Note: the PDK is modified. The flow below ran on IHP SG13G2 with a modified .lib file, in which the cells' delays, pin capacitances and power were randomly rescaled. The results are therefore not those of the original IHP SG13G2. The other PDK files (.lef, .gds, wire RC) are unchanged.

==> src/rtl/cache_pkg.sv <==
// Shared cache-controller constants: default geometry, derived widths and line-fill FSM encoding.
package cache_pkg;

    function automatic int min1_clog2(input int n);
        return (n <= 2) ? 1 : $clog2(n);
    endfunction

    localparam int NUM_SETS_DEF   = 64;
    localparam int NUM_WAYS_DEF   = 4;
    localparam int LINE_BYTES_DEF = 16;

    localparam int WORDS_PER_LINE = LINE_BYTES_DEF / 4;
    localparam int INDEX_BITS     = $clog2(NUM_SETS_DEF);
    localparam int WAY_BITS       = min1_clog2(NUM_WAYS_DEF);
    localparam int WORD_SEL_BITS  = min1_clog2(WORDS_PER_LINE);

    localparam logic [1:0] ST_IDLE = 2'd0;
    localparam logic [1:0] ST_FILL = 2'd1;
    localparam logic [1:0] ST_DONE = 2'd2;

endpackage

==> src/rtl/line_fill_if.sv <==
// Line-fill controller bus: fill handshake, refill beats, CPU store port and data-array write port.
interface line_fill_if
    import cache_pkg::*;
#(
    parameter int IDX_W = INDEX_BITS,
    parameter int WAY_W = WAY_BITS,
    parameter int SEL_W = WORD_SEL_BITS
);
    logic             fill_req;
    logic [IDX_W-1:0] fill_index;
    logic [WAY_W-1:0] fill_way;
    logic             fill_busy;
    logic             fill_done;

    logic             mem_valid;
    logic [31:0]      mem_data;
    logic             mem_ready;

    logic             cpu_we;
    logic [IDX_W-1:0] cpu_index;
    logic [WAY_W-1:0] cpu_way;
    logic [SEL_W-1:0] cpu_word;
    logic [31:0]      cpu_wdata;
    logic             cpu_stall;

    logic             arr_we;
    logic [IDX_W-1:0] arr_index;
    logic [WAY_W-1:0] arr_way;
    logic [SEL_W-1:0] arr_word_sel;
    logic [31:0]      arr_wdata;

    modport slave (
        input  fill_req, fill_index, fill_way, mem_valid, mem_data,
               cpu_we, cpu_index, cpu_way, cpu_word, cpu_wdata,
        output fill_busy, fill_done, mem_ready, cpu_stall,
               arr_we, arr_index, arr_way, arr_word_sel, arr_wdata
    );

    modport master (
        output fill_req, fill_index, fill_way, mem_valid, mem_data,
               cpu_we, cpu_index, cpu_way, cpu_word, cpu_wdata,
        input  fill_busy, fill_done, mem_ready, cpu_stall,
               arr_we, arr_index, arr_way, arr_word_sel, arr_wdata
    );
endinterface

==> src/rtl/line_fill_ctrl.sv <==
// Cache line-fill controller: streams refill beats into one set/way and arbitrates the
// data-array write port against CPU stores.
//   state | meaning
//   IDLE  | waiting for fill_req; CPU stores pass straight through
//   FILL  | accepting refill beats; stores to the line being filled are stalled
//   DONE  | one-cycle completion pulse; fill_req ignored
module line_fill_ctrl
    import cache_pkg::*;
#(
    parameter int NUM_SETS   = 64,
    parameter int NUM_WAYS   = 4,
    parameter int LINE_BYTES = 16
) (
    input  logic        clk,
    input  logic        rst,
    line_fill_if.slave  bus
);
    localparam int WPL   = LINE_BYTES / 4;
    localparam int IDX_W = $clog2(NUM_SETS);
    localparam int WAY_W = min1_clog2(NUM_WAYS);
    localparam int SEL_W = min1_clog2(WPL);

    logic [1:0]       state;
    logic [SEL_W-1:0] beat_cnt;
    logic [IDX_W-1:0] lat_index;
    logic [WAY_W-1:0] lat_way;
    logic             beat;
    logic             line_hit;
    logic             last_beat;

    assign beat      = (state == ST_FILL) && bus.mem_valid;
    assign line_hit  = (state == ST_FILL) && (bus.cpu_index == lat_index) && (bus.cpu_way == lat_way);
    assign last_beat = (beat_cnt == SEL_W'(WPL - 1));

    always_ff @(posedge clk or posedge rst) begin
        if (rst) begin
            state     <= ST_IDLE;
            beat_cnt  <= '0;
            lat_index <= '0;
            lat_way   <= '0;
        end else begin
            case (state)
                ST_IDLE: begin
                    if (bus.fill_req) begin
                        lat_index <= bus.fill_index;
                        lat_way   <= bus.fill_way;
                        beat_cnt  <= '0;
                        state     <= ST_FILL;
                    end
                end
                ST_FILL: begin
                    // The counter parks on the last word rather than wrapping.
                    if (beat) begin
                        if (last_beat) state <= ST_DONE;
                        else           beat_cnt <= beat_cnt + SEL_W'(1);
                    end
                end
                ST_DONE: state <= ST_IDLE;
                default: state <= ST_IDLE;
            endcase
        end
    end

    assign bus.mem_ready = (state == ST_FILL);
    assign bus.fill_busy = (state == ST_FILL) || (state == ST_DONE);
    assign bus.fill_done = (state == ST_DONE);

    // An accepted beat always owns the array port; the CPU only waits on the line in flight.
    always_comb begin
        bus.arr_we       = bus.cpu_we;
        bus.arr_index    = bus.cpu_index;
        bus.arr_way      = bus.cpu_way;
        bus.arr_word_sel = bus.cpu_word;
        bus.arr_wdata    = bus.cpu_wdata;
        bus.cpu_stall    = 1'b0;
        if (beat) begin
            bus.arr_we       = 1'b1;
            bus.arr_index    = lat_index;
            bus.arr_way      = lat_way;
            bus.arr_word_sel = beat_cnt;
            bus.arr_wdata    = bus.mem_data;
            bus.cpu_stall    = bus.cpu_we;
        end else if (line_hit && bus.cpu_we) begin
            bus.arr_we    = 1'b0;
            bus.cpu_stall = 1'b1;
        end
    end

endmodule

==> src/flat_wrapper.sv <==
// flat-port wrapper written by rule: the top's interface ports become plain ports
module line_fill_ctrl_flat import cache_pkg::*;
#(
    parameter int NUM_SETS   = 64,
    parameter int NUM_WAYS   = 4,
    parameter int LINE_BYTES = 16
)
  (clk, rst, bus_fill_req, bus_fill_index, bus_fill_way, bus_mem_valid, bus_mem_data, bus_cpu_we, bus_cpu_index, bus_cpu_way, bus_cpu_word, bus_cpu_wdata, bus_fill_busy, bus_fill_done, bus_mem_ready, bus_cpu_stall, bus_arr_we, bus_arr_index, bus_arr_way, bus_arr_word_sel, bus_arr_wdata);
  line_fill_if bus_i ();
  input  logic clk;
  input  logic rst;
  input wire logic [$bits(bus_i.fill_req)-1:0] bus_fill_req;
  input wire logic [$bits(bus_i.fill_index)-1:0] bus_fill_index;
  input wire logic [$bits(bus_i.fill_way)-1:0] bus_fill_way;
  input wire logic [$bits(bus_i.mem_valid)-1:0] bus_mem_valid;
  input wire logic [$bits(bus_i.mem_data)-1:0] bus_mem_data;
  input wire logic [$bits(bus_i.cpu_we)-1:0] bus_cpu_we;
  input wire logic [$bits(bus_i.cpu_index)-1:0] bus_cpu_index;
  input wire logic [$bits(bus_i.cpu_way)-1:0] bus_cpu_way;
  input wire logic [$bits(bus_i.cpu_word)-1:0] bus_cpu_word;
  input wire logic [$bits(bus_i.cpu_wdata)-1:0] bus_cpu_wdata;
  output wire logic [$bits(bus_i.fill_busy)-1:0] bus_fill_busy;
  output wire logic [$bits(bus_i.fill_done)-1:0] bus_fill_done;
  output wire logic [$bits(bus_i.mem_ready)-1:0] bus_mem_ready;
  output wire logic [$bits(bus_i.cpu_stall)-1:0] bus_cpu_stall;
  output wire logic [$bits(bus_i.arr_we)-1:0] bus_arr_we;
  output wire logic [$bits(bus_i.arr_index)-1:0] bus_arr_index;
  output wire logic [$bits(bus_i.arr_way)-1:0] bus_arr_way;
  output wire logic [$bits(bus_i.arr_word_sel)-1:0] bus_arr_word_sel;
  output wire logic [$bits(bus_i.arr_wdata)-1:0] bus_arr_wdata;
  assign bus_i.fill_req = bus_fill_req;
  assign bus_i.fill_index = bus_fill_index;
  assign bus_i.fill_way = bus_fill_way;
  assign bus_i.mem_valid = bus_mem_valid;
  assign bus_i.mem_data = bus_mem_data;
  assign bus_i.cpu_we = bus_cpu_we;
  assign bus_i.cpu_index = bus_cpu_index;
  assign bus_i.cpu_way = bus_cpu_way;
  assign bus_i.cpu_word = bus_cpu_word;
  assign bus_i.cpu_wdata = bus_cpu_wdata;
  assign bus_fill_busy = bus_i.fill_busy;
  assign bus_fill_done = bus_i.fill_done;
  assign bus_mem_ready = bus_i.mem_ready;
  assign bus_cpu_stall = bus_i.cpu_stall;
  assign bus_arr_we = bus_i.arr_we;
  assign bus_arr_index = bus_i.arr_index;
  assign bus_arr_way = bus_i.arr_way;
  assign bus_arr_word_sel = bus_i.arr_word_sel;
  assign bus_arr_wdata = bus_i.arr_wdata;
  line_fill_ctrl #(.NUM_SETS(NUM_SETS), .NUM_WAYS(NUM_WAYS), .LINE_BYTES(LINE_BYTES)) u_core (.clk(clk), .rst(rst), .bus(bus_i));
endmodule
==> config.mk <==
export PLATFORM = ihp-sg13g2
export DESIGN_NAME = line_fill_ctrl_flat
export DESIGN_NICKNAME = d
export VERILOG_FILES = /design/src/rtl/cache_pkg.sv /design/src/rtl/line_fill_if.sv /design/src/rtl/line_fill_ctrl.sv /design/src/flat_wrapper.sv
export SDC_FILE = /design/constraint.sdc
export NUM_CORES = 1
export LEC_CHECK = 0
export CORE_MARGIN = 22
export CORE_UTILIZATION = 50
export DETAILED_ROUTE_END_ITERATION = 6
export DONT_BUFFER_PORTS = 1
export LIB_FILES = /design/modified/sg13g2_stdcell_typ_1p20V_25C.lib
export PLACE_DENSITY = 0.65
export SETUP_SLACK_MARGIN = 0.1
export SYNTH_ARGS = -nofsm -noshare
export SYNTH_HDL_FRONTEND = slang
export SYNTH_SLANG_ARGS = --single-unit
==> constraint.sdc <==
create_clock -name clk -period 1.4 [get_ports clk]
set_clock_uncertainty 0.1 [all_clocks]
set_input_delay 0.21 -clock clk [delete_from_list [all_inputs] [get_ports clk]]
set_output_delay 0.21 -clock clk [all_outputs]
set_load 0.03 [all_outputs]
==> ihp-sg13g2_excerpts/config.mk <==
# From ihp-sg13g2/config.mk (excerpt)
# A value set with ?= is a default, which the design's own settings replace.
export DONT_USE_CELLS += \
sg13g2_lgcp_1 \
sg13g2_sighold \
sg13g2_slgcp_1 \
sg13g2_dfrbp_2
export MIN_ROUTING_LAYER    ?= Metal2
export MAX_ROUTING_LAYER    ?= Metal5
==> ihp-sg13g2_excerpts/tech.lef <==
# From ihp-sg13g2/lef/sg13g2_tech.lef (excerpt)
LAYER Metal2
  TYPE ROUTING ;
  DIRECTION VERTICAL ;
  PITCH 0.48 ;
  WIDTH 0.20 ;
END Metal2
LAYER Metal3
  TYPE ROUTING ;
  DIRECTION HORIZONTAL ;
  PITCH 0.42 ;
  WIDTH 0.20 ;
END Metal3
LAYER Metal4
  TYPE ROUTING ;
  DIRECTION VERTICAL ;
  PITCH 0.48 ;
  WIDTH 0.20 ;
END Metal4
LAYER Metal5
  TYPE ROUTING ;
  DIRECTION HORIZONTAL ;
  PITCH 0.42 ;
  WIDTH 0.20 ;
END Metal5
# From ihp-sg13g2/lef/sg13g2_stdcell.lef (excerpt)
SITE CoreSite
  CLASS CORE ;
  SIZE 0.48 BY 3.78 ;
END CoreSite
==> ihp-sg13g2_excerpts/setRC.tcl <==
# From ihp-sg13g2/setRC.tcl (excerpt)
# Resistance in kohm and capacitance in pF, per um of wire. Final timing uses extracted values instead.
set_layer_rc -layer Metal2 -resistance 2.53519E-03 -capacitance 1.69121E-04
set_layer_rc -layer Metal3 -resistance 1.54329E-03 -capacitance 1.82832E-04
set_layer_rc -layer Metal4 -resistance 6.31424E-04 -capacitance 1.66454E-04
set_layer_rc -layer Metal5 -resistance 6.84051E-04 -capacitance 8.57431E-05
set_wire_rc -signal -resistance 2.07259E-03 -capacitance 1.73072E-04
set_wire_rc -clock -resistance 2.48603E-03 -capacitance 1.44812E-04
==> ihp-sg13g2_excerpts/modified/cells.lib <==
/* modified .lib: these are not the original PDK's values */
/* An excerpt, not the whole library; the values are the modified ones that the flow read. It holds,
   for a selection of cell families, the type with the most instances after synthesis (run 1). It
   also covers part of the worst setup path after synthesis (run 1). Some of that path's arcs have
   their delay table, with only the index points near the path's slews and loads. Where several
   tables fit an arc's edges, the slowest sets its delay; tables that set no delay on this path are
   left out. The other tables are samples, cut to their first index points. Other cells, attributes
   and tables are omitted. */
/* /design/modified/sg13g2_stdcell_typ_1p20V_25C.lib (modified) */
library (sg13g2_stdcell_typ_1p20V_25C) {
  delay_model : table_lookup;
  capacitive_load_unit (1,pf);
  leakage_power_unit : "1pW";
  time_unit : "1ns";
  voltage_unit : "1V";
  nom_voltage : 1.2;
  power_lut_template (POWER_7x7ds1) {
    variable_1 : input_transition_time;
    variable_2 : total_output_net_capacitance;
  }
  lu_table_template (TIMING_DELAY_7x7ds1) {
    variable_1 : input_net_transition;
    variable_2 : total_output_net_capacitance;
  }
  power_lut_template (passive_POWER_7x1ds1) {
    variable_1 : input_transition_time;
  }
  cell (sg13g2_a21o_1) {
    area : 12.7008;
    cell_leakage_power : 80.731;
    pin (X) {
      direction : "output";
      function : "((A1*A2)+B1)";
      max_capacitance : 0.3;
      timing () {
        related_pin : "A1";
        timing_sense : positive_unate;
        timing_type : combinational;
        cell_rise (TIMING_DELAY_7x7ds1) {
          index_1 ("0.0186, 0.0966, 0.174");
          index_2 ("0.001, 0.0234, 0.039");
          values ( \
            "0.0419997, 0.0787592, 0.101646", \
            "0.0606544, 0.0974787, 0.120355", \
            "0.0738748, 0.111283, 0.134177" \
          );
        }
      }
    }
    pin (A1) {
      direction : "input";
      capacitance : 0.00244582;
      rise_capacitance : 0.00243898;
      fall_capacitance : 0.00245267;
    }
    pin (A2) {
      direction : "input";
      capacitance : 0.00252661;
      rise_capacitance : 0.00256625;
      fall_capacitance : 0.00248695;
    }
    pin (B1) {
      direction : "input";
      capacitance : 0.00236847;
      rise_capacitance : 0.00242636;
      fall_capacitance : 0.00231058;
    }
  }
  cell (sg13g2_and2_1) {
    area : 9.072;
    pin (X) {
      direction : "output";
      function : "(A*B)";
      max_capacitance : 0.3;
      timing () {
        related_pin : "B";
        timing_sense : positive_unate;
        timing_type : combinational;
        cell_rise (TIMING_DELAY_7x7ds1) {
          index_1 ("0.0966, 0.174");
          index_2 ("0.001, 0.0234, 0.039");
          values ( \
            "0.0529266, 0.0891353, 0.111831", \
            "0.0638872, 0.100719, 0.123444" \
          );
        }
      }
    }
    pin (A) {
      direction : "input";
      capacitance : 0.00236458;
      rise_capacitance : 0.00236626;
      fall_capacitance : 0.00236289;
    }
    pin (B) {
      direction : "input";
      capacitance : 0.00235859;
      rise_capacitance : 0.00240823;
      fall_capacitance : 0.00230895;
    }
  }
  cell (sg13g2_and3_1) {
    area : 12.7008;
    cell_leakage_power : 99.7302;
    pin (X) {
      direction : "output";
      function : "(A*B*C)";
      max_capacitance : 0.3;
    }
    pin (A) {
      direction : "input";
      capacitance : 0.00235822;
      rise_capacitance : 0.0023516;
      fall_capacitance : 0.00236483;
    }
    pin (B) {
      direction : "input";
      capacitance : 0.0023384;
      rise_capacitance : 0.00237757;
      fall_capacitance : 0.00229923;
    }
    pin (C) {
      direction : "input";
      capacitance : 0.00234591;
      rise_capacitance : 0.00239625;
      fall_capacitance : 0.00229557;
    }
  }
  cell (sg13g2_buf_16) {
    area : 45.36;
    cell_leakage_power : 969.773;
    pin (X) {
      direction : "output";
      function : "A";
      max_capacitance : 4.8;
      timing () {
        related_pin : "A";
        timing_sense : positive_unate;
        timing_type : combinational;
        cell_rise (TIMING_DELAY_7x7ds1) {
          index_1 ("0.0186, 0.0966");
          index_2 ("0.001, 0.3744");
          values ( \
            "0.0324624, 0.0753664", \
            "0.0542938, 0.0978901" \
          );
        }
      }
      internal_power () {
        related_pin : "A";
        rise_power (POWER_7x7ds1) {
          index_1 ("0.0186, 0.0966");
          index_2 ("0.001, 0.3744");
          values ( \
            "0.0366237, 0.0407561", \
            "0.0360478, 0.0389161" \
          );
        }
      }
    }
    pin (A) {
      direction : "input";
      capacitance : 0.0150039;
      rise_capacitance : 0.0152555;
      fall_capacitance : 0.0147523;
    }
  }
  cell (sg13g2_dfrbpq_1) {
    area : 48.9888;
    cell_leakage_power : 357.361;
    pin (Q) {
      direction : "output";
      function : "IQ";
      max_capacitance : 0.3;
      timing () {
        related_pin : "CLK";
        timing_sense : non_unate;
        timing_type : rising_edge;
        cell_rise (TIMING_DELAY_7x7ds1) {
          index_1 ("0.0186, 0.0966");
          index_2 ("0.001, 0.0234");
          values ( \
            "0.0937872, 0.132934", \
            "0.11633, 0.155821" \
          );
        }
      }
    }
    pin (CLK) {
      direction : "input";
      capacitance : 0.0025758;
      rise_capacitance : 0.0027615;
      fall_capacitance : 0.00235916;
      internal_power () {
        rise_power (passive_POWER_7x1ds1) {
          index_1 ("0.0186, 0.0966");
          values ( \
            "0.00950025, 0.00916803" \
          );
        }
      }
    }
    pin (D) {
      direction : "input";
      capacitance : 0.00132025;
      rise_capacitance : 0.00131086;
      fall_capacitance : 0.00132964;
    }
    pin (RESET_B) {
      direction : "input";
      capacitance : 0.00473059;
      rise_capacitance : 0.00473983;
      fall_capacitance : 0.00472289;
    }
    ff (IQ,IQN) {
      clear : "RESET_B'";
      clocked_on : "CLK";
      next_state : "D";
    }
  }
  cell (sg13g2_inv_1) {
    area : 5.4432;
    cell_leakage_power : 53.5527;
    pin (Y) {
      direction : "output";
      function : "!(A)";
      max_capacitance : 0.3;
      timing () {
        related_pin : "A";
        timing_sense : negative_unate;
        timing_type : combinational;
        cell_rise (TIMING_DELAY_7x7ds1) {
          index_1 ("0.0186, 0.0966");
          index_2 ("0.001, 0.0234, 0.039");
          values ( \
            "0.0141896, 0.0585789, 0.0884145", \
            "0.027485, 0.0878915, 0.118916" \
          );
        }
      }
    }
    pin (A) {
      direction : "input";
      capacitance : 0.00252336;
      rise_capacitance : 0.0025689;
      fall_capacitance : 0.00247782;
    }
  }
  cell (sg13g2_mux2_1) {
    area : 18.144;
    cell_leakage_power : 206.925;
    pin (X) {
      direction : "output";
      function : "(!S*A0)+(S*A1)";
      max_capacitance : 0.3;
      timing () {
        related_pin : "S";
        timing_sense : negative_unate;
        timing_type : combinational;
        when : "(A0 * !A1)";
        cell_fall (TIMING_DELAY_7x7ds1) {
          index_1 ("0.0186, 0.0966");
          index_2 ("0.001, 0.0234, 0.039, 0.0648");
          values ( \
            "0.110886, 0.163747, 0.192649, 0.239238", \
            "0.137594, 0.190398, 0.219397, 0.265994" \
          );
        }
      }
      internal_power () {
        related_pin : "S";
        rise_power (POWER_7x7ds1) {
          index_1 ("0.0186, 0.0966, 0.174");
          index_2 ("0.001, 0.0234, 0.039");
          values ( \
            "0.00535529, 0.00557985, 0.00559607", \
            "0.0053014, 0.00551457, 0.00554903", \
            "0.005283, 0.00545439, 0.00549073" \
          );
        }
      }
    }
    pin (A0) {
      direction : "input";
      capacitance : 0.00264152;
      rise_capacitance : 0.00268186;
      fall_capacitance : 0.00260118;
    }
    pin (A1) {
      direction : "input";
      capacitance : 0.00274038;
      rise_capacitance : 0.00278056;
      fall_capacitance : 0.0027002;
    }
    pin (S) {
      direction : "input";
      capacitance : 0.00479779;
      rise_capacitance : 0.00484176;
      fall_capacitance : 0.00475383;
    }
  }
  cell (sg13g2_nand2_2) {
    area : 10.8864;
    cell_leakage_power : 101.175;
    pin (Y) {
      direction : "output";
      function : "!(A*B)";
      max_capacitance : 0.6;
      timing () {
        related_pin : "A";
        timing_sense : negative_unate;
        timing_type : combinational;
        cell_rise (TIMING_DELAY_7x7ds1) {
          index_1 ("0.0186, 0.0966");
          index_2 ("0.001, 0.0468");
          values ( \
            "0.0110402, 0.0468143", \
            "0.0210448, 0.0698501" \
          );
        }
      }
    }
    pin (A) {
      direction : "input";
      capacitance : 0.00575937;
      rise_capacitance : 0.00585475;
      fall_capacitance : 0.005664;
    }
    pin (B) {
      direction : "input";
      capacitance : 0.00588452;
      rise_capacitance : 0.00613088;
      fall_capacitance : 0.00563817;
    }
  }
  cell (sg13g2_nor2b_2) {
    area : 12.7008;
    pin (Y) {
      direction : "output";
      function : "!(A+!B_N)";
      max_capacitance : 0.6;
      timing () {
        related_pin : "B_N";
        timing_sense : positive_unate;
        timing_type : combinational;
        cell_rise (TIMING_DELAY_7x7ds1) {
          index_1 ("0.0186, 0.0966");
          index_2 ("0.001, 0.0468");
          values ( \
            "0.04792, 0.130529", \
            "0.0711162, 0.153797" \
          );
        }
      }
    }
    pin (A) {
      direction : "input";
      capacitance : 0.0055015;
      rise_capacitance : 0.00565314;
      fall_capacitance : 0.00534987;
    }
    pin (B_N) {
      direction : "input";
      capacitance : 0.00260006;
      rise_capacitance : 0.00264327;
      fall_capacitance : 0.00255684;
    }
  }
  cell (sg13g2_nor3_1) {
    area : 9.072;
    cell_leakage_power : 72.2639;
    pin (Y) {
      direction : "output";
      function : "!(A+B+C)";
      max_capacitance : 0.3;
    }
    pin (A) {
      direction : "input";
      capacitance : 0.00292065;
      rise_capacitance : 0.00288103;
      fall_capacitance : 0.00296027;
    }
    pin (B) {
      direction : "input";
      capacitance : 0.00293159;
      rise_capacitance : 0.00292227;
      fall_capacitance : 0.00294092;
    }
    pin (C) {
      direction : "input";
      capacitance : 0.0028118;
      rise_capacitance : 0.00288689;
      fall_capacitance : 0.0027367;
    }
  }
  cell (sg13g2_o21ai_1) {
    area : 9.072;
    cell_leakage_power : 115.242;
    pin (Y) {
      direction : "output";
      function : "!((A1+A2)*B1)";
      max_capacitance : 0.3;
      timing () {
        related_pin : "A1";
        timing_sense : negative_unate;
        timing_type : combinational;
        cell_rise (TIMING_DELAY_7x7ds1) {
          index_1 ("0.0186, 0.0966, 0.174");
          index_2 ("0.001, 0.0234, 0.039");
          values ( \
            "0.0347576, 0.116286, 0.172112", \
            "0.0495811, 0.133137, 0.189109", \
            "0.0592197, 0.147558, 0.203735" \
          );
        }
      }
    }
    pin (A1) {
      direction : "input";
      capacitance : 0.00262981;
      rise_capacitance : 0.00270206;
      fall_capacitance : 0.00255756;
    }
    pin (A2) {
      direction : "input";
      capacitance : 0.00260567;
      rise_capacitance : 0.00275148;
      fall_capacitance : 0.00245985;
    }
    pin (B1) {
      direction : "input";
      capacitance : 0.00250351;
      rise_capacitance : 0.0025737;
      fall_capacitance : 0.00243332;
    }
  }
  cell (sg13g2_or2_2) {
    area : 10.8864;
    cell_leakage_power : 116.002;
    pin (X) {
      direction : "output";
      function : "(A+B)";
      max_capacitance : 0.6;
      timing () {
        related_pin : "A";
        timing_sense : positive_unate;
        timing_type : combinational;
        cell_rise (TIMING_DELAY_7x7ds1) {
          index_1 ("0.0186, 0.0966, 0.174");
          index_2 ("0.001, 0.0468");
          values ( \
            "0.0486015, 0.100877", \
            "0.0789291, 0.131765", \
            "0.0996465, 0.154047" \
          );
        }
      }
    }
    pin (A) {
      direction : "input";
      capacitance : 0.00189119;
      rise_capacitance : 0.00188216;
      fall_capacitance : 0.00190022;
    }
    pin (B) {
      direction : "input";
      capacitance : 0.0017584;
      rise_capacitance : 0.00179874;
      fall_capacitance : 0.00171804;
    }
  }
  cell (sg13g2_xor2_1) {
    area : 14.5152;
    cell_leakage_power : 90.5603;
    pin (X) {
      direction : "output";
      function : "(A^B)";
      max_capacitance : 0.3;
      timing () {
        related_pin : "A";
        timing_sense : non_unate;
        timing_type : combinational;
        cell_rise (TIMING_DELAY_7x7ds1) {
          index_1 ("0.0186, 0.0966, 0.174");
          index_2 ("0.001, 0.0234");
          values ( \
            "0.0416956, 0.135374", \
            "0.0620111, 0.158875", \
            "0.0744435, 0.178657" \
          );
        }
      }
    }
    pin (A) {
      direction : "input";
      capacitance : 0.00574527;
      rise_capacitance : 0.00581365;
      fall_capacitance : 0.00567688;
    }
    pin (B) {
      direction : "input";
      capacitance : 0.00513561;
      rise_capacitance : 0.00521677;
      fall_capacitance : 0.00505445;
    }
  }
}
Results with the modified .lib:
# Use of the excerpt's cells after synthesis (run 1)
# synth_cell_usage
cell	count	area_um2
mux2_1	50	907.2
dfrbpq_1	12	587.9
xor2_1	7	101.6
buf_16	4	181.4
inv_1	3	16.3
a21o_1	2	25.4
nor3_1	2	18.1
and3_1	1	12.7
nor2b_2	1	12.7
nand2_2	1	10.9
or2_2	1	10.9
and2_1	1	9.1
o21ai_1	1	9.1
types not in the excerpt (11)	12	139.7
total	98	2043.0

# Cell delays on the worst setup path before layout (run 1)
# No wires, ideal clock.
# synth_launch
kind	register to output
launch_clock_arrival_ns	0.0000
# synth_path_arcs
cell	arc	edge_in_out	in_slew_ns	load_cap_pF	cell_delay_ns	out_arrival_ns
dfrbpq_1	CLK -> Q	rise -> rise	0.0000	0.0117	0.1070	0.1070
nor2b_2	B_N -> Y	rise -> rise	0.0348	0.0458	0.1337	0.2407
and2_1	B -> X	rise -> rise	0.1238	0.0077	0.0676	0.3083
buf_8	A -> X	rise -> rise	0.0242	0.0686	0.0493	0.3576
buf_16	A -> X	rise -> rise	0.0274	0.0484	0.0404	0.3980
mux2_1	S -> X	rise -> fall	0.0153	0.0300	0.1748	0.5728
# synth_capture
arrival_ns	0.5728
t_required_ns	1.0900
path_slack_ns	0.5172

Results with the modified .lib:
==> metrics.log, run 1 <==
[metrics] maximum number of pins on one net before global-route repair: 9
[metrics] core footprint: 3860 um^2
[metrics] Yosys cell types: 24
[metrics] ordered list of cells on the worst path: nor2b_2 -> and2_1 -> buf_1 -> buf_1 -> mux2_1
[metrics] DR iter-0 viols: 10
[metrics] post-synthesis cell count: 98
[metrics] via count of the first global-routing pass: 875
[metrics] setup repair after global routing missed its margin: no
[metrics] Power per Cell Area: 850 nW/um^2
[metrics] wire length the detailed router placed on Metal2: 2500 um
[metrics] Slew Limit Fails: 0
[metrics] number of fill cells in the layout: 220
[metrics] post-layout util: 0.498
[metrics] category of the worst setup path launch point: flop
[metrics] Setup-failing EPs final: 0
[metrics] Critical path destination: bus_arr_wdata[3]
[metrics] Final Instance Area: 1920 um^2
[metrics] crit-path leading delay family: buffers and inverters
[metrics] post-CTS clock slew at the launch and capture registers of the worst setup and hold paths: 0.04 ns
[metrics] hold buffer count at cts: 0
[metrics] Setup TNS: 0 ns
[metrics] DIE HEIGHT: 108 um
[metrics] post-CTS setup buffer count: 0
[metrics] P_leak: 69.9 nW
[metrics] synth warn: 1
[metrics] count of state elements after synthesis: 12
[metrics] launching element of the worst setup path: u_core.state[0]
[metrics] total of buffers placed on input and output ports: 0
[metrics] root buf cell: sg13g2_buf_2
[metrics] reg-to-reg critical path endpoint: u_core.lat_index[2]
[metrics] pins over their fanout limit: 0
[metrics] global-route wire length before repair: between 7000 and 8000 um
[metrics] routed length per instance: 56.0 um
[metrics] Antenna Diode Count: 0
[metrics] worst supply voltage drop on vdd: 4.14 mV
[metrics] number of resized instances in the post-cts repair step: 0
[metrics] horizontal extent of the die: roughly 110 um
[metrics] Total Die Area: between 10000 and 15000 um^2
[metrics] source of the worst register-to-register timing path: u_core.state[0]
[metrics] clock latency reported for the late side of the worst-skew pair: 0.09 ns
[metrics] average cell area after synthesis: 20.8 um^2
[metrics] category of the most critical setup path: reg2out
[metrics] number of buffers and inverters on the critical path: 2
[metrics] worst min-delay path startpoint: u_core.beat_cnt[1]
[metrics] Hold/Removal Path Class: reg2reg
[metrics] starting density of the core: 0.529
[metrics] count of standard-cell rows: 16
[metrics] post-route total power: 1.63 mW
[metrics] Metal4 layer wire length in the routed design: 27 um
[metrics] fraction of layout cells with a size suffix above 1: 0.0673
[metrics] number of endpoints with negative hold slack in the final report: 0
[metrics] cell area reported after detailed placement: 1890 um^2
[metrics] number of buffers created by CTS: 3
[metrics] highest attainable clock frequency: 919 MHz
[metrics] Post-Place Cells: 101
[metrics] area growth from synthesis to final layout: -5.95%
[metrics] routed vias: 702
[metrics] sequential share of the synthesized area: 0.288
[metrics] Max clock buf depth: 2
[metrics] total nets after synthesis: 185
[metrics] commonest non-fill, non-tap cells in the layout: sg13g2_mux2_1, sg13g2_dfrbpq_1, sg13g2_buf_1, sg13g2_xor2_1
[metrics] data required time of the worst path: 1.09 ns
[metrics] setup slack after placement: roughly 0.38 ns
[metrics] commonest register cell after synthesis: sg13g2_dfrbpq_1
[metrics] setup slack after layout: 0.311 ns
[metrics] Worst EP arrival: 0.78 ns
[metrics] total wire length after detailed routing: 5820 um
[metrics] Setup crit end kind: primary output
[metrics] estimated wirelength of the detail-placed design: 5320 um
[metrics] remaining number of nets flagged by the antenna check after routing: 0
[metrics] netlist area before placement: 2040 um^2
[metrics] CP Max Fanout: 8
[metrics] clock period minus final worst setup slack: between 1 and 1.5 ns
[metrics] routed via count divided by cell count: approximately 6.8
[metrics] cells on worst reg2reg path: 3
[metrics] Clock Sinks: 12
[metrics] Finished Layout Cells: approximately 100
[metrics] Top cell by count, worst path: sg13g2_buf_1
[metrics] final-stage net count: 193
[metrics] Period Utilization, post-route: 0.778
[metrics] result of the run: complete, no violations
[metrics] 1st-pass router iterations: 4
[metrics] DRC violations left: 0
[metrics] Levels on crit path: 5
[metrics] transition time at the pin with the least slew margin: 0.202 ns
[metrics] Metal3 wirelength from detailed routing: approximately 3300 um
[metrics] Slew headroom: 0.920
[metrics] Critical Path Max Stage Delay: 0.21 ns
[metrics] antenna violations before repair: 0
[metrics] commonest non-fill, non-tap cell in the layout: sg13g2_mux2_1
[metrics] Slowest cell on crit path: sg13g2_mux2_1
[metrics] remaining global-route overflow: 0
[metrics] RD Place Congestion: 0.652
[metrics] io pins: 134
[metrics] Overall Global Routing Usage: 0.0659
[metrics] H-Tree Depth: 1
[metrics] Fin Hold WS: 0.0774 ns
[metrics] worst-case register-to-register setup slack: roughly 0.66 ns
[metrics] Max Cap Viol: 0
[metrics] tap cell count: 0
[metrics] clock tree from TritonCTS: done
[routing by layer]
| layer | vias up | GRT usage | part of all wire |
|---|---|---|---|
| Metal1 | 373 | - | - |
| Metal2 | 325 | 0.132 | 0.43 |
| Metal3 | 4 | 0.131 | 0.57 |
| Metal4 | 0 | 0 | 0.0046 |
| Metal5 | - | 0 | 0 |
[sequential cells by signal, indices dropped and copies added, names as in the netlist]
signal            cells
u_core.lat_way        2
u_core.lat_index      6
u_core.beat_cnt       2
u_core.state          2
[Yosys cell counts (2+ instances only)]
master,number,area [um^2]
sg13g2_mux2_1,50,907
sg13g2_dfrbpq_1,12,588
sg13g2_xor2_1,7,102
sg13g2_buf_16,4,181
sg13g2_inv_1,3,16.3
sg13g2_a21o_1,2,25.4
sg13g2_a21oi_1,2,18.1
sg13g2_nor3_1,2,18.1
[logic make-up after synthesis]
family,count (synthesis),synth area share
AND/OR/NAND/NOR,13,0.0631
buffers and inverters,9,0.113
AO/OA/AOI/OAI,5,0.0258
XOR/XNOR,8,0.0568
multiplexers,51,0.454
flip-flops,12,0.288
[layout make-up]
cell class	instances	area, um^2	area share
clock buffer	3	27.2	0.0142
inverter	3	16.3	0.00850
multi-input combinational	77	1220	0.637
sequential	12	588	0.306
timing repair buffer	9	65.3	0.0340
[where the power goes]
part / internal, mW / switching (mW)
clock: 0.0215 / 0.0646
sequential: 0.592 / 0.0926
combinational: 0.267 / 0.595
[how the worst min path moves through the flow]
stage	slack [ns]	end	cells past startpoint
2_1_floorplan	0.06	u_core.state[1]	1
4_1_cts	0.08	u_core.state[1]	1
3_3_place_gp	0.07	u_core.state[1]	1
6_report	0.08	u_core.state[1]	1
5_1_grt	0.09	u_core.beat_cnt[1]	2
3_5_place_dp	0.07	u_core.state[1]	1
No activity file was read; power rests on OpenSTA's default activity.
==> run 2: changes to the inputs <==
==> constraint.sdc (replaced) <==
create_clock -name clk -period 1.05 [get_ports clk]
set_clock_uncertainty 0.1 [all_clocks]
set_input_delay 0.1575 -clock clk [delete_from_list [all_inputs] [get_ports clk]]
set_output_delay 0.1575 -clock clk [all_outputs]
set_load 0.03 [all_outputs]
Results with the modified .lib:
==> run 2 against run 1 <==
Compared with the run above: clock power up 32%; combinational power up 54%; utilization up 11 points; highest routed layer unchanged; non-clock buffer count up 25; sequential power up 34%; first-iteration DRC count rose to 2.9 times the previous value; routed wire length up 9.1%; global-route usage up 0.82 points; clock-buffer cell count unchanged.
==> metrics.log, run 2 (synthesis gave the netlist of run 1 again) <==
[metrics] horizontal extent of the die: 108 um (unchanged)
[metrics] cell area reported after detailed placement: 2250 um^2 (was 1890 um^2)
[metrics] estimated wirelength of the detail-placed design: 5830 um (was 5320 um)
[metrics] transition time at the pin with the least slew margin: 0.222 ns (was 0.202 ns)
[metrics] number of endpoints with negative hold slack in the final report: 0 (unchanged)
[metrics] number of cells on the worst hold path: 1 (unchanged)
[metrics] P_leak: 63.9 nW (was 69.9 nW)
[metrics] io pins: 134 (unchanged)
[metrics] routed vias: 804 (was 702)
[metrics] tap cell count: 0 (unchanged)
[metrics] remaining number of nets flagged by the antenna check after routing: 0 (unchanged)
[metrics] post-CTS clock slew at the launch and capture registers of the worst setup and hold paths: 0.04 ns (about the same)
[metrics] category of the worst setup path launch point: flop (unchanged)
[metrics] number of fill cells in the layout: 197 (was 220)
[metrics] worst-case register-to-register setup slack: 0.33 ns (was 0.66 ns)
[metrics] total wire length after detailed routing: 6360 um (was 5820 um)
[metrics] worst supply voltage drop on vdd: 6.78 mV (was 4.14 mV)
[metrics] cells on worst reg2reg path: 3 (unchanged)
[metrics] CP Max Fanout: 8 (unchanged)
[metrics] maximum number of pins on one net before global-route repair: 9 (unchanged)
[metrics] final-stage net count: 218 (was 193)
[metrics] setup slack after layout: 0.139 ns (was 0.311 ns)
[metrics] clock period minus final worst setup slack: just over 0.9 ns
[metrics] Max Cap Viol: 0 (unchanged)
[metrics] source of the worst register-to-register timing path: u_core.state[1] (was u_core.state[0])
[metrics] Slew headroom: 0.911 (was 0.920)
[metrics] H-Tree Depth: 1 (unchanged)
[metrics] Setup-failing EPs final: 0 (unchanged)
[metrics] category of the most critical setup path: reg2out (unchanged)
[metrics] antenna violations before repair: 0 (unchanged)
[metrics] RD Place Congestion: 0.620 (was 0.652)
[metrics] Slowest cell on crit path: sg13g2_mux2_1 (unchanged)
[metrics] count of standard-cell rows: 16 (unchanged)
[metrics] Total Die Area: 11600 um^2 (unchanged)
[metrics] DRC violations left: 0 (unchanged)
[metrics] Power per Cell Area: 1010 nW/um^2 (was 850 nW/um^2)
[metrics] routed via count divided by cell count: 6.23 (was 6.75)
[metrics] setup slack after placement: 0.153 ns (was 0.375 ns)
[metrics] Fin Hold WS: 0.0569 ns (was 0.0774 ns)
[metrics] routed length per instance: 49.3 um (was 56.0 um)
[metrics] commonest non-fill, non-tap cell in the layout: sg13g2_mux2_1 (unchanged)
[metrics] Metal3 wirelength from detailed routing: 3440 um (was 3290 um)
[metrics] Slew Limit Fails: 0 (unchanged)
[metrics] DR iter-0 viols: 29 (was 10)
[metrics] root buf cell: sg13g2_buf_2 (unchanged)
[metrics] ordered list of cells on the worst path: nor2b_2 -> and2_2 -> buf_4 -> buf_4 -> mux2_1 -> buf_4 (was nor2b_2 -> and2_1 -> buf_1 -> buf_1 -> mux2_1)
[metrics] Setup crit end kind: primary output (unchanged)
[metrics] Finished Layout Cells: 129 (was 104)
[metrics] Overall Global Routing Usage: 0.0741 (was 0.0659)
[metrics] highest attainable clock frequency: 1100 MHz
[metrics] via count of the first global-routing pass: 962 (was 875)
[metrics] global-route wire length before repair: 8370 um (was 7490 um)
[metrics] DIE HEIGHT: 108 um (unchanged)
[metrics] crit-path leading delay family: buffers and inverters (unchanged)
[metrics] sink of the worst hold path: u_core.lat_index[3] (was u_core.state[1])
[metrics] pins over their fanout limit: 0 (unchanged)
[metrics] setup repair after global routing missed its margin: yes (was no)
[metrics] Period Utilization, post-route: 0.867
[metrics] reg-to-reg critical path endpoint: u_core.lat_index[5] (was u_core.lat_index[2])
[metrics] Critical Path Max Stage Delay: 0.13 ns (was 0.21 ns)
[metrics] area growth from synthesis to final layout: 14.2% (was -5.95%)
[metrics] register bank with the most flops: u_core.lat_index (unchanged)
[metrics] result of the run: complete, no violations (unchanged)
[metrics] Final Instance Area: 2330 um^2 (was 1920 um^2)
[metrics] Max clock buf depth: 2 (unchanged)
[metrics] core footprint: 3860 um^2 (unchanged)
[metrics] Setup TNS: 0 ns (unchanged)
[metrics] worst min-delay path startpoint: bus_fill_index[3] (was u_core.beat_cnt[1])
[metrics] Post-Place Cells: 126 (was 101)
[metrics] commonest non-fill, non-tap cells in the layout: sg13g2_mux2_1, sg13g2_buf_4, sg13g2_mux2_2, sg13g2_dfrbpq_1, sg13g2_buf_2 (was sg13g2_mux2_1, sg13g2_dfrbpq_1, sg13g2_buf_1, sg13g2_xor2_1)
[metrics] clock latency reported for the late side of the worst-skew pair: 0.09 ns (about the same)
[metrics] number of buffers created by CTS: 3 (unchanged)
[metrics] Antenna Diode Count: 0 (unchanged)
[metrics] Metal4 layer wire length in the routed design: 31 um (was 27 um)
[metrics] fraction of layout cells with a size suffix above 1: 0.434 (was 0.0673)
[metrics] starting density of the core: 0.529 (unchanged)
[metrics] Largest register FFs: 6 (unchanged)
[metrics] Hold/Removal Path Class: in2reg (was reg2reg)
[metrics] wire length the detailed router placed on Metal2: 2890 um (was 2500 um)
[metrics] total of buffers placed on input and output ports: 0 (unchanged)
[metrics] data required time of the worst path: 0.79 ns (was 1.09 ns)
[metrics] Clock Sinks: 12 (unchanged)
[metrics] clock tree from TritonCTS: done (unchanged)
[metrics] remaining global-route overflow: 0 (unchanged)
[metrics] Worst EP arrival: 0.65 ns (was 0.78 ns)
[metrics] number of buffers and inverters on the critical path: 3 (was 2)
[metrics] 1st-pass router iterations: 4 (unchanged)
[metrics] Top cell by count, worst path: sg13g2_buf_4 (was sg13g2_buf_1)
==> run 2: cell types whose count changed in the layout (fill, tap and decap cells not counted), sizes merged <==
| cell | delta |
|---|---|
| buf | +25 |
==> run 2: worst max path at each step <==
stage                              startpoint                 to  cells after the start
after global routing      u_core.lat_index[5]      bus_cpu_stall                      4
after detailed placement      u_core.state[0]  bus_arr_wdata[24]                      5
final                         u_core.state[0]   bus_arr_wdata[8]                      6
after floorplan               u_core.state[0]   bus_arr_index[0]                      5
after global placement        u_core.state[0]  bus_arr_wdata[24]                      5
after CTS                     u_core.state[0]   bus_arr_wdata[8]                      6
==> run 2: report_power, final <==
| group | total (mW) | internal [mW] | switching [mW] |
|---|---|---|---|
| logic | 1.33 | 0.486 | 0.847 |
| registers | 0.921 | 0.793 | 0.128 |
| clock network | 0.114 | 0.0287 | 0.0852 |
| total | 2.37 | 1.31 | 1.06 |
==> run 2: repair_timing <==
action | 4_1_cts | 5_1_grt
endpoints found under the setup margin | 28 | 37
pin swaps | 0 | 0
hold buffers | 0 | 0
setup buffers | 0 | 0
gates resized for setup | 18 | 7
==> run 2: area by class of cell <==
class,count,area (um^2),area share
clock buffers,3,27.2,0.0117
flip-flops and latches,12,590,0.253
repair buffers,34,445,0.191
multi-input cells,77,1260,0.538
inverters,3,16.3,0.00700
==> run 2: worst register-to-register path: cells and delay by family (launching register included) <==
kind | cells | stage delay (ns)
flops | 1 | 0.11
simple gates | 1 | 0.19
mux | 1 | 0.13
buf+inv | 1 | 0.11
==> run 2: metrics by stage <==
step | total power [mW] | util
5_1_grt | 2.51 | 0.604
6_report | 2.37 | 0.604
2_1_floorplan | 2.00 | -
3_5_place_dp | 2.23 | 0.583
3_3_place_gp | 2.19 | 0.583
4_1_cts | 2.38 | 0.600
==> run 2: layer usage <==
layer	track usage	vias up	part of all wire
Metal1	-	425	-
Metal2	0.163	369	0.45
Metal3	0.136	10	0.54
Metal4	0	0	0.0049
Metal5	0	-	0
==> run 3: changes to the inputs <==
--- a/config.mk
+++ b/config.mk
@@ -11,6 +11,7 @@
 export DONT_BUFFER_PORTS = 1
 export LIB_FILES = /design/modified/sg13g2_stdcell_typ_1p20V_25C.lib
 export PLACE_DENSITY = 0.65
+export RECOVER_POWER = 50
 export SETUP_SLACK_MARGIN = 0.1
 export SYNTH_ARGS = -nofsm -noshare
 export SYNTH_HDL_FRONTEND = slang
==> constraint.sdc (replaced) <==
create_clock -name clk -period 1.07 [get_ports clk]
set_clock_uncertainty 0.1 [all_clocks]
set_input_delay 0.1605 -clock clk [delete_from_list [all_inputs] [get_ports clk]]
set_output_delay 0.1605 -clock clk [all_outputs]
set_load 0.03 [all_outputs]
Results with the modified .lib:
==> run 3 against run 2 <==
Compared with the run above: worst hold slack better by 0.0024 ns; final cell count shrank 1.6%; first-iteration DRC count is 55% lower; non-clock buffer count is 2 lower; combinational power down 7%; global-route usage fell by 0.36 points; sequential share of layout area is 0.96 points higher; sequential power decreased by 2.9%; clock-buffer cell count stayed put; critical path depth did not move; routed wire length down 2.2%; critical path type unchanged; largest cell class unchanged.
==> metrics.log, run 3 (synthesis gave the netlist of run 1 again) <==
[metrics] setup slack after placement: 0.168 ns (was 0.153 ns)
[metrics] maximum number of pins on one net before global-route repair: 9 (unchanged)
[metrics] transition time at the pin with the least slew margin: 0.200 ns (was 0.222 ns)
[metrics] H-Tree Depth: 1 (unchanged)
[metrics] Worst EP arrival: 0.70 ns (was 0.65 ns)
[metrics] total wire length after detailed routing: 6210 um (was 6360 um)
[metrics] number of buffers created by CTS: 3 (unchanged)
[metrics] antenna violations before repair: 0 (unchanged)
[metrics] core footprint: 3860 um^2 (unchanged)
[metrics] routed vias: 797 (was 804)
[metrics] Slew headroom: 0.920 (was 0.911)
[metrics] Largest register FFs: 6 (unchanged)
[metrics] data required time of the worst path: 0.81 ns (was 0.79 ns)
[metrics] Max Cap Viol: 0 (unchanged)
[metrics] post-CTS clock slew at the launch and capture registers of the worst setup and hold paths: 0.04 ns (about the same)
[metrics] Antenna Diode Count: 0 (unchanged)
[metrics] setup slack after layout: 0.113 ns (was 0.139 ns)
[metrics] setup repair after global routing missed its margin: yes (unchanged)
[metrics] fraction of power spent switching nets: 0.451 (was 0.448)
[metrics] number of fill cells in the layout: 199 (was 197)
[metrics] remaining number of nets flagged by the antenna check after routing: 0 (unchanged)
[metrics] area of the multi-input gates: 1240 um^2 (was 1260 um^2)
[metrics] number of endpoints with negative hold slack in the final report: 0 (unchanged)
[metrics] routed via count divided by cell count: 6.28 (was 6.23)
[metrics] pins over their fanout limit: 0 (unchanged)
[metrics] remaining global-route overflow: 0 (unchanged)
[metrics] total of buffers placed on input and output ports: 0 (unchanged)
[metrics] via count of the first global-routing pass: 949 (was 962)
[metrics] global-route wire length before repair: 8140 um (was 8370 um)
[metrics] commonest non-fill, non-tap cells in the layout: sg13g2_mux2_1, sg13g2_buf_4, sg13g2_mux2_2, sg13g2_dfrbpq_1, sg13g2_buf_1 (was sg13g2_mux2_1, sg13g2_buf_4, sg13g2_mux2_2, sg13g2_dfrbpq_1, sg13g2_buf_2)
[metrics] horizontal extent of the die: 108 um (unchanged)
[metrics] Power per Cell Area: 1010 nW/um^2 (about the same)
[metrics] Overall Global Routing Usage: 0.0704 (was 0.0741)
[metrics] DR iter-0 viols: 13 (was 29)
[metrics] RD Place Congestion: 0.628 (was 0.620)
[metrics] Comb power frac: 0.553 (was 0.563)
[metrics] Hold/Removal Path Class: in2reg (unchanged)
[metrics] Setup crit end kind: primary output (unchanged)
[metrics] Period Utilization, post-route: 0.895
[metrics] estimated wirelength of the detail-placed design: 5710 um (was 5830 um)
[metrics] commonest non-fill, non-tap cell in the layout: sg13g2_mux2_1 (unchanged)
[metrics] category of the worst setup path launch point: flop (unchanged)
[metrics] clock tree from TritonCTS: done (unchanged)
[metrics] tap cell count: 0 (unchanged)
[metrics] count of standard-cell rows: 16 (unchanged)
[metrics] Reg power frac: 0.397 (was 0.389)
[metrics] share of total power in the clock network: 0.050 (was 0.048)
[metrics] CP Max Fanout: 8 (unchanged)
[metrics] switching power: 1.02 mW (was 1.06 mW)
[metrics] Register Area: 588 um^2 (was 590 um^2)
[metrics] Clock Sinks: 12 (unchanged)
[metrics] routed length per instance: 48.9 um (was 49.3 um)
[metrics] hold buffer count at cts: 0 (unchanged)
[metrics] worst supply voltage drop on vdd: 6.49 mV (was 6.78 mV)
[metrics] Fin Hold WS: 0.0593 ns (was 0.0569 ns)
[metrics] DIE HEIGHT: 108 um (unchanged)
[metrics] final-stage net count: 216 (was 218)
[metrics] root buf cell: sg13g2_buf_2 (unchanged)
[metrics] register bank with the most flops: u_core.lat_index (unchanged)
[metrics] result of the run: complete, no violations (unchanged)
[metrics] Setup TNS: 0 ns (unchanged)
[metrics] starting density of the core: 0.529 (unchanged)
[metrics] P_leak: 64.6 nW (was 63.9 nW)
[metrics] category of the most critical setup path: reg2out (unchanged)
[metrics] cell internal power dissipation: 1.24 mW (was 1.31 mW)
[metrics] Max clock buf depth: 2 (unchanged)
[metrics] DRC violations left: 0 (unchanged)
[metrics] clock latency reported for the late side of the worst-skew pair: 0.09 ns (about the same)
[metrics] area growth from synthesis to final layout: 9.68% (was 14.2%)
[metrics] fraction of layout cells with a size suffix above 1: 0.299 (was 0.434)
[metrics] Setup-failing EPs final: 0 (unchanged)
[metrics] 1st-pass router iterations: 2 (was 4)
[metrics] post-CTS setup buffer count: 0 (unchanged)
[metrics] highest attainable clock frequency: 1040 MHz
[metrics] Total Die Area: 11600 um^2 (unchanged)
[metrics] io pins: 134 (unchanged)
[metrics] clock period minus final worst setup slack: 0.957 ns
[metrics] Slew Limit Fails: 0 (unchanged)
-- run 3: changes by cell type in the layout (fill, tap and decap cells not counted), moves of 2 or more --
cell           delta
sg13g2_buf_1      +8
sg13g2_buf_4      -8
sg13g2_mux2_1     +4
sg13g2_buf_2      -2
sg13g2_mux2_2     -4
-- run 3: what timing repair did --
item	CTS	global route
resized for setup	3	10
hold endpoints to repair	0	0
cloned	0	0
setup endpoints to repair	8	24
-- run 3: power groups by stage --
| stage | logic (mW) | registers (mW) | clock network [mW] |
|---|---|---|---|
| after floorplan | 1.10 | 0.868 | 0 |
| after global placement | 1.25 | 0.894 | 0 |
| after detailed placement | 1.27 | 0.902 | 0 |
| after CTS | 1.28 | 0.897 | 0.114 |
| after global routing | 1.35 | 0.918 | 0.126 |
| final | 1.24 | 0.894 | 0.113 |
-- run 3: worst paths after layout --
check	endpoint	start	cells past startpoint	slack [ns]
setup reg to reg	u_core.lat_index[5]	u_core.state[0]	3	0.34
max in group asynchronous	u_core.lat_index[0]	rst	2	0.61
hold / removal	u_core.lat_index[4]	bus_fill_index[4]	1	0.06
min in group asynchronous	u_core.lat_index[5]	rst	1	0.15
hold reg to reg	u_core.state[1]	u_core.beat_cnt[1]	1	0.08
setup / recovery	bus_arr_wdata[16]	u_core.state[0]	6	0.11
-- run 3: per-layer routing --
metal   share of wire  wire, um  vias up  global-route usage
Metal2           0.46      2840      377               0.150
Metal5              0         0        -                   0
Metal3           0.54      3380        0               0.133
Metal1              -         -      420                   -
Metal4              0         0        0                   0
-- run 3: final cells by class --
type | count | share of cell area
clock buffer | 3 | 0.0121
timing repair buffer | 32 | 0.164
multi-input combinational | 77 | 0.554
inverter | 3 | 0.00729
sequential | 12 | 0.262
-- run 3: critical path, stage by stage (launching register included) --
cell,delay [ns]
sg13g2_dfrbpq_1,0.13
sg13g2_nor2b_1,0.07
sg13g2_and2_1,0.06
sg13g2_buf_2,0.07
sg13g2_buf_2,0.08
sg13g2_mux2_1,0.14
sg13g2_buf_4,0.05
-- run 3: through the flow --
stage / total power [mW] / cells / cell area, um^2 / utilization
2_1_floorplan: 1.96 / 98 / 2040 / -
3_3_place_gp: 2.14 / 124 / 2230 / 0.578
3_5_place_dp: 2.17 / 124 / 2230 / 0.578
4_1_cts: 2.29 / 127 / 2260 / 0.586
5_1_grt: 2.39 / 127 / 2240 / 0.580
6_report: 2.25 / 127 / 2240 / 0.580
